File: src/rtl/rand_step_display.sv
// Debounced step button for the LFSR: one step pulse per press, then capture of the new byte shown on two hex digits.
// Optional RAND_STUCK_DETECT_EN adds a sticky 'stuck' flag for zero or repeated captures.
module rand_step_display #(
    parameter int DEBOUNCE_CYCLES = 20,
    parameter bit SEG_ACTIVE_LOW  = 1'b1
) (
    input  logic       clk,
    input  logic       rst_n,
    input  logic       btn_in,
    input  logic [7:0] random_in,
    output logic       step_en,
    output logic [7:0] held,
    output logic       valid,
    output logic [7:0] sample_cnt,
    output logic [6:0] seg0,
    output logic [6:0] seg1
`ifdef RAND_STUCK_DETECT_EN
    ,
    output logic       stuck
`endif
);

    localparam logic [15:0] DB_LAST = 16'(DEBOUNCE_CYCLES - 1);

    typedef enum logic [1:0] {IDLE, STEP, CAPTURE, WAIT_REL} state_t;

    logic        r_s1, r_s, r_db;
    logic [15:0] r_db_cnt;
    state_t      r_state, w_next;
    logic [7:0]  r_held, r_cnt;
    logic        r_valid;
    logic [6:0]  w_seg0_ah, w_seg1_ah;

    function automatic logic [6:0] hex7(input logic [3:0] n);
        case (n)
            4'h0: hex7 = 7'h3F;  4'h1: hex7 = 7'h06;
            4'h2: hex7 = 7'h5B;  4'h3: hex7 = 7'h4F;
            4'h4: hex7 = 7'h66;  4'h5: hex7 = 7'h6D;
            4'h6: hex7 = 7'h7D;  4'h7: hex7 = 7'h07;
            4'h8: hex7 = 7'h7F;  4'h9: hex7 = 7'h6F;
            4'hA: hex7 = 7'h77;  4'hB: hex7 = 7'h7C;
            4'hC: hex7 = 7'h39;  4'hD: hex7 = 7'h5E;
            4'hE: hex7 = 7'h79;  default: hex7 = 7'h71;
        endcase
    endfunction

    always_ff @(posedge clk or negedge rst_n) begin
        if (!rst_n) begin
            r_s1 <= 1'b0;
            r_s  <= 1'b0;
        end else begin
            r_s1 <= btn_in;
            r_s  <= r_s1;
        end
    end

    // db only flips after DEBOUNCE_CYCLES consecutive disagreeing samples
    always_ff @(posedge clk or negedge rst_n) begin
        if (!rst_n) begin
            r_db     <= 1'b0;
            r_db_cnt <= '0;
        end else if (r_s == r_db) begin
            r_db_cnt <= '0;
        end else if (r_db_cnt == DB_LAST) begin
            r_db     <= ~r_db;
            r_db_cnt <= '0;
        end else begin
            r_db_cnt <= r_db_cnt + 16'd1;
        end
    end

    always_ff @(posedge clk or negedge rst_n) begin
        if (!rst_n) r_state <= IDLE;
        else        r_state <= w_next;
    end

    always_comb begin
        w_next  = r_state;
        step_en = 1'b0;
        case (r_state)
            IDLE:     if (r_db) w_next = STEP;
            STEP:     begin
                step_en = 1'b1;
                w_next  = CAPTURE;
            end
            CAPTURE:  w_next = WAIT_REL;
            WAIT_REL: if (!r_db) w_next = IDLE;
            default:  w_next = IDLE;
        endcase
    end

    // LFSR advanced at the end of STEP, so its new byte is stable during CAPTURE
    always_ff @(posedge clk or negedge rst_n) begin
        if (!rst_n) begin
            r_held  <= '0;
            r_cnt   <= '0;
            r_valid <= 1'b0;
        end else if (r_state == CAPTURE) begin
            r_held  <= random_in;
            r_cnt   <= r_cnt + 8'd1;
            r_valid <= 1'b1;
        end
    end

`ifdef RAND_STUCK_DETECT_EN
    logic r_stuck;
    always_ff @(posedge clk or negedge rst_n) begin
        if (!rst_n)
            r_stuck <= 1'b0;
        else if (r_state == CAPTURE &&
                 (random_in == 8'h00 || (r_valid && random_in == r_held)))
            r_stuck <= 1'b1;
    end
    assign stuck = r_stuck;
`endif

    assign w_seg0_ah  = r_valid ? hex7(r_held[3:0]) : 7'h00;
    assign w_seg1_ah  = r_valid ? hex7(r_held[7:4]) : 7'h00;
    assign seg0       = SEG_ACTIVE_LOW ? ~w_seg0_ah : w_seg0_ah;
    assign seg1       = SEG_ACTIVE_LOW ? ~w_seg1_ah : w_seg1_ah;
    assign held       = r_held;
    assign valid      = r_valid;
    assign sample_cnt = r_cnt;

endmodule

File: config.mk
export PLATFORM = ihp-sg13g2
export DESIGN_NAME = rand_step_display
export DESIGN_NICKNAME = d
export VERILOG_FILES = /design/src/rtl/rand_step_display.sv
export SDC_FILE = /design/constraint.sdc
export NUM_CORES = 1
export LEC_CHECK = 0
export ABC_AREA = 1
export BUFFER_PORTS_ARGS = -buffer_cell sg13g2_buf_1
export CAP_MARGIN = 20
export CORE_MARGIN = 17
export CORE_UTILIZATION = 54
export DETAILED_ROUTE_END_ITERATION = 8
export MAX_ROUTING_LAYER = Metal4
export PLACE_DENSITY = 0.92
export SLEW_MARGIN = 20
export SYNTH_ARGS = -nofsm -noshare
export SYNTH_HDL_FRONTEND = slang
export SYNTH_SLANG_ARGS = --single-unit
File: constraint.sdc
create_clock -name clk -period 1.8 [get_ports clk]
set_input_delay 0.09 -clock clk [delete_from_list [all_inputs] [get_ports clk]]
set_output_delay 0.09 -clock clk [all_outputs]
set_load 0.02 [all_outputs]
==> impl_metrics.yaml, run 1 <==
die:
  die_h_um: 114
  ioPinCount: 43
  tap_cells: 0
  start_util: 0.573
  row_count: 20
  die_w_um: 114
  die_area_um2: 12900
  core-area_um2: 5990
timing:
  drv_fanout: 0
  setup_ws_ns: 0.330
  setup_viol: 0
  max_freq_mhz: 680
  timing.hold.ws_ns: 0.0342
  maxSlewViolCount: 0
  slew_headroom: 0.913
  min_period_over_period: 0.817
  fin_tns_setup_ns: 0
  min_period_ns: 1.47
  finalHoldViolations: 0
  rsz0062_at_grt: "no"
  clock_skew_ns: 0.00494
  worst_pin_slew_ns: 0.217
hold_path:
  hold_start: "random_in[3]"
  hold_path_class: "input pin to flip-flop"
  hold_end: "held[3]"
  min_path_cells: 3
power_and_ir_drop:
  peakVddDrop_uv: 5660
  seqPwrFrac: 0.502
  clock_power_share: 0.127
  p_comb_frac: 0.372
  p_leak_nw: 147
  p_sw_w: 0.000992
  p_per_area_nw_per_um2: 734
  p_int_w: 0.00192
  sw_frac_of_total: 0.341
clock_network:
  root_buffer: "buf_4"
  cts_max_level: 3
  clk_path_buf_depth: 2
  cts_tree: "built"
  numCtsBuffers: 9
  cts.sinks: 38
  clock_latency_ns: 0.22
  post_cts.repair.setup_buffers: 0
  clk_pin_slew_worst_paths_ns: 0.04
detailed_routing:
  viasPerCell: 5.76
  drcViolationCount: 0
  num_vias: 1635
  first_iter_violations: 92
  drtPass1Iterations: 4
  totalWireLength_mm: 5.87
  ant_nets: 0
  avgRoutedWirePerCell_um: 20.7
finish:
  final_common_cell: "buf_1"
  drive_gt1_frac: 0.0599
  multi_input_area_um2: 1400
  nFillCells: 297
  fin_nets: 295
  final_cell_mix: "buf_1 (54), dfrbpq_1 (38), nor2_1 (31)"
  diodes: 0
  regArea_um2: 1860
  area_delta_synth_final_pct: 15.4
placement:
  dp_slack_ns: 0.330
  gp_congestion: 0.562
  io_buffers: 42
  place_hpwl_mm: 4.65
worst_setup_path:
  timing.rr.start: "r_db_cnt[0]"
  r2r_slack_ns: 0.33
  cp.arrival_ns: 1.57
  path_max_fanout: 4
  r2r_end: "r_db_cnt[15]"
  r2r_cells: 9
  start_kind: "flip-flop"
  crit_type: "flip-flop to flip-flop"
  worst_ep_required_time_ns: 1.90
  cp-end-kind: "flip-flop"
run_status:
  status: "finished clean"
yosys:
  yosys_warnings: 1
  synth_seq_cells: 38
  ys_types: 22
  avgSynthCellArea_um2: 15.5
  ys_seq_area_frac: 0.542
  synth_fp_nets: 232
  syn_inst: 221
  syn_area_um2: 3430
global_routing:
  grt_max_degree: 9
  grt-ovfl-total: 0
  grt_pass1_wl_mm: 9.58
  grt_use_total: 0.0921
  grt_pass1_vias: 1589
  antenna_found_initial: 0
run:
  maxCapViolations: 0
## Yosys cell counts (all sizes together)
library cell | count | area share
nand3b | 3 | 0.011
dfrbpq | 38 | 0.54
a22oi | 2 | 0.0063
xor2 | 5 | 0.021
nand3 | 15 | 0.040
xnor2 | 6 | 0.025
nor4 | 2 | 0.0063
nand4 | 3 | 0.0095
nor2b | 7 | 0.020
buf | 3 | 0.0063
a21oi | 8 | 0.021
inv | 27 | 0.043
o21ai | 21 | 0.055
nor2 | 32 | 0.069
nor3 | 16 | 0.049
nand2b | 4 | 0.012
nand2 | 29 | 0.063
## timing repair
| item | in CTS | in global routing |
|---|---|---|
| hold endpoints to repair | 1 | 0 |
| hold buffers | 1 | 0 |
| resized for setup | 0 | 0 |
## worst max-delay path, cell delays in order (launching register included)
cell	delay [ns]
dfrbpq_1	0.21
nand2_2	0.08
nor3_2	0.12
nand4_1	0.19
nor3_2	0.16
nand4_1	0.20
nor3_2	0.18
nand2_2	0.09
nand2b_2	0.04
nor2b_2	0.09
## power by group through the flow
stage          clock (W)  combinational [W]  sequential [W]
6_report        0.000369            0.00108         0.00146
2_1_floorplan          0           0.000651         0.00154
3_3_place_gp           0            0.00105         0.00147
4_1_cts         0.000377            0.00109         0.00146
3_5_place_dp           0            0.00107         0.00147
5_1_grt         0.000415            0.00120         0.00148
## worst max path at each step
stage               slack, ns      endpoint        start
floorplan                0.49  r_db_cnt[15]  r_db_cnt[0]
global placement         0.41  r_db_cnt[15]  r_db_cnt[0]
finish                   0.33  r_db_cnt[15]  r_db_cnt[0]
CTS                      0.33  r_db_cnt[15]  r_db_cnt[0]
detailed placement       0.33  r_db_cnt[15]  r_db_cnt[0]
global route             0.15  r_db_cnt[15]  r_db_cnt[0]
## area by class of cell
cell class                      instances  share of cell area
Inverter                               27              0.0371
Multi-Input combinational cell        153               0.354
Timing Repair Buffer                   55               0.103
Clock buffer                            9              0.0330
Sequential cell                        38               0.470
Clock inverter                          2             0.00275
## state kept, by name, indices dropped and copies added (netlist names)
name and cells:
r_s 1, held 8, sample_cnt 8, r_db 1, valid 1, r_state 2
r_s1 1, r_db_cnt 16
## per-layer routing
metal   track usage  up-vias  wire (µm)
Metal5            -        -          0
Metal4            0        0        110
Metal3       0.0848       36       2320
Metal2        0.194      721       3440
Metal1            -      878          -
## cells by family after synthesis
logic type / share of synthesized area
compound gates: 0.0830
xor+xnor: 0.0465
simple gates: 0.279
buf+inv: 0.0492
flops: 0.542
## metrics by stage
step	cell area [µm²]	power (W)	utilization	cells
global route	3960	0.00309	0.662	284
CTS	3960	0.00292	0.662	284
global placement	3800	0.00251	0.635	272
floorplan	3430	0.00219	-	221
finish	3960	0.00291	0.662	284
detailed placement	3800	0.00255	0.635	272
Note: power is estimated with default switching activity, not from simulation.
==> run 2: changes to the inputs <==
--- a/config.mk
+++ b/config.mk
@@ -9,10 +9,10 @@
 export BUFFER_PORTS_ARGS = -buffer_cell sg13g2_buf_1
 export CAP_MARGIN = 20
 export CORE_MARGIN = 17
-export CORE_UTILIZATION = 54
+export CORE_UTILIZATION = 49
 export DETAILED_ROUTE_END_ITERATION = 8
 export MAX_ROUTING_LAYER = Metal4
-export PLACE_DENSITY = 0.92
+export PLACE_DENSITY = 0.89
 export SLEW_MARGIN = 20
 export SYNTH_ARGS = -nofsm -noshare
 export SYNTH_HDL_FRONTEND = slang
==> constraint.sdc (replaced) <==
create_clock -name clk -period 1.25 [get_ports clk]
set_input_delay 0.0625 -clock clk [delete_from_list [all_inputs] [get_ports clk]]
set_output_delay 0.0625 -clock clk [all_outputs]
set_load 0.02 [all_outputs]
==> run 2 against run 1 <==
Compared with the run above:
- the flow now finishes with violations (negative setup slack)
- first-iteration DRC count increased by 18%
- flip-flop and latch count unchanged
- utilization decreased by 2.3 points
- clock-buffer cell count increased by 5
- register-to-register slack got worse by 0.40 ns
==> impl_metrics.yaml, run 2 (synthesized netlist as in run 1, its figures left out) <==
timing:
  min_period_ns: 1.32
  min_period_over_period: 1.06
  worst_pin_slew_ns: 0.214
  setup_ws_ns: -0.0744
  maxSlewViolCount: 0
  max_freq_mhz: 755
  finalHoldViolations: 0
  clock_skew_ns: 0.00572
  drv_fanout: 0
  fin_tns_setup_ns: -0.167
  rsz0062_at_grt: "yes"
  slew_headroom: 0.914
  setup_viol: 3
detailed_routing:
  totalWireLength_mm: 6.25
  ant_nets: 0
  drcViolationCount: 0
  first_iter_violations: 109
  avgRoutedWirePerCell_um: 20.5
  drtPass1Iterations: 4
  viasPerCell: 5.70
  num_vias: 1737
die:
  tap_cells: 0
  ioPinCount: 43
  row_count: 21
  die_h_um: 118
  die_area_um2: 13900
  start_util: 0.521
  core-area_um2: 6590
  die_w_um: 118
worst_setup_path:
  cp-end-kind: "flip-flop"
  crit_type: "flip-flop to flip-flop"
  timing.rr.start: "r_db_cnt[2]"
  worst_ep_required_time_ns: 1.35
  cp.arrival_ns: 1.42
  r2r_cells: 9
  r2r_slack_ns: -0.07
  r2r_end: "r_db_cnt[14]"
  path_max_fanout: 4
  start_kind: "flip-flop"
finish:
  regArea_um2: 1870
  area_delta_synth_final_pct: 22.6
  final_common_cell: "buf_1"
  top_register: "r_db_cnt"
  multi_input_area_um2: 1440
  nFillCells: 338
  fin_nets: 311
  diodes: 0
  drive_gt1_frac: 0.118
  finalNonFillerCells: 305
  largest_reg_flops: 16
  final_cell_mix: "buf_1 (70), dfrbpq_1 (34), nor2_1 (29)"
global_routing:
  grt-ovfl-total: 0
  grt_pass1_wl_mm: 9.86
  grt_pass1_vias: 1676
  grt_use_total: 0.0883
  antenna_found_initial: 0
  grt_max_degree: 9
clock_network:
  cts_tree: "built"
  clock_latency_ns: 0.22
  root_buffer: "buf_4"
  cts.sinks: 38
  clk_path_buf_depth: 2
  cts_max_level: 3
  numCtsBuffers: 9
  clk_pin_slew_worst_paths_ns: 0.04
hold_path:
  min_path_cells: 3
  hold_start: "random_in[5]"
  hold_end: "held[5]"
  hold_path_class: "input pin to flip-flop"
power_and_ir_drop:
  p_leak_nw: 170
  p_per_area_nw_per_um2: 1010
  peakVddDrop_uv: 11500
  finalPower_w: 0.00425
placement:
  gp_congestion: 0.569
  io_buffers: 42
  place_hpwl_mm: 4.73
  dp_slack_ns: -0.0848
  placedCellCount: 277
run:
  maxCapViolations: 0
run_status:
  violations: "negative setup slack"
  status: "finished with violations"
run 2: cell types whose count changed in the layout (fill, tap and decap cells not counted), sizes merged:
| cell | previous run | this run |
|---|---|---|
| dlygate4sd3 | 1 | 3 |
| buf | 63 | 82 |
run 2: cell type report:
class	count	share of cell area
Clock inverter	2	0.00259
Inverter	27	0.0371
Multi-Input combinational cell	153	0.343
Clock buffer	14	0.0397
Timing Repair Buffer	71	0.134
Sequential cell	38	0.444
run 2: per-stage QoR:
stage                      util  cell area [µm²]  hold slack (ns)
final                     0.639             4210           0.0114
after global routing      0.639             4210        0.0000181
after CTS                 0.622             4100          0.00207
after detailed placement  0.585             3860            0.154
after global placement    0.585             3860            0.148
after floorplan               -             3430           0.0947
run 2: worst max-delay path by stage:
stage                            from      endpoint  slack (ns)  cells past startpoint
after floorplan           r_db_cnt[1]  r_db_cnt[15]       -0.05                      9
after global placement    r_db_cnt[2]  r_db_cnt[15]        0.04                      9
after detailed placement  r_db_cnt[2]  r_db_cnt[15]       -0.08                      9
after CTS                 r_db_cnt[2]  r_db_cnt[15]       -0.03                      9
after global routing      r_db_cnt[2]  r_db_cnt[14]       -0.19                      9
final                     r_db_cnt[2]  r_db_cnt[14]       -0.07                      9
run 2: repair_timing:
item | in CTS | in global routing
pin swaps | 0 | 4
endpoints found under the hold margin | 3 | 0
hold buffers | 3 | 0
setup endpoints to repair | 2 | 8
setup buffers | 1 | 8
resized for setup | 4 | 13
run 2: critical path: stages (launching register included):
cell,delay (ns)
dfrbpq_2,0.21
inv_4,0.03
nor3_2,0.11
nand4_1,0.15
nor3_2,0.11
nand4_1,0.16
nor3_2,0.19
buf_1,0.12
o21ai_1,0.07
nor2b_1,0.05
run 2: layer usage:
| metal | routed length (µm) | track usage | share of wire |
|---|---|---|---|
| Metal4 | 237 | 0.00171 | 0.038 |
| Metal5 | 0 | - | 0 |
| Metal2 | 3520 | 0.170 | 0.56 |
| Metal3 | 2490 | 0.0918 | 0.40 |
run 2: power by group:
group / internal, W / total [W] / switching [W]
Sequential: 0.00197 / 0.00211 / 0.000146
Clock: 0.000313 / 0.000590 / 0.000276
Combinational: 0.000547 / 0.00155 / 0.00101
Total: 0.00283 / 0.00425 / 0.00143
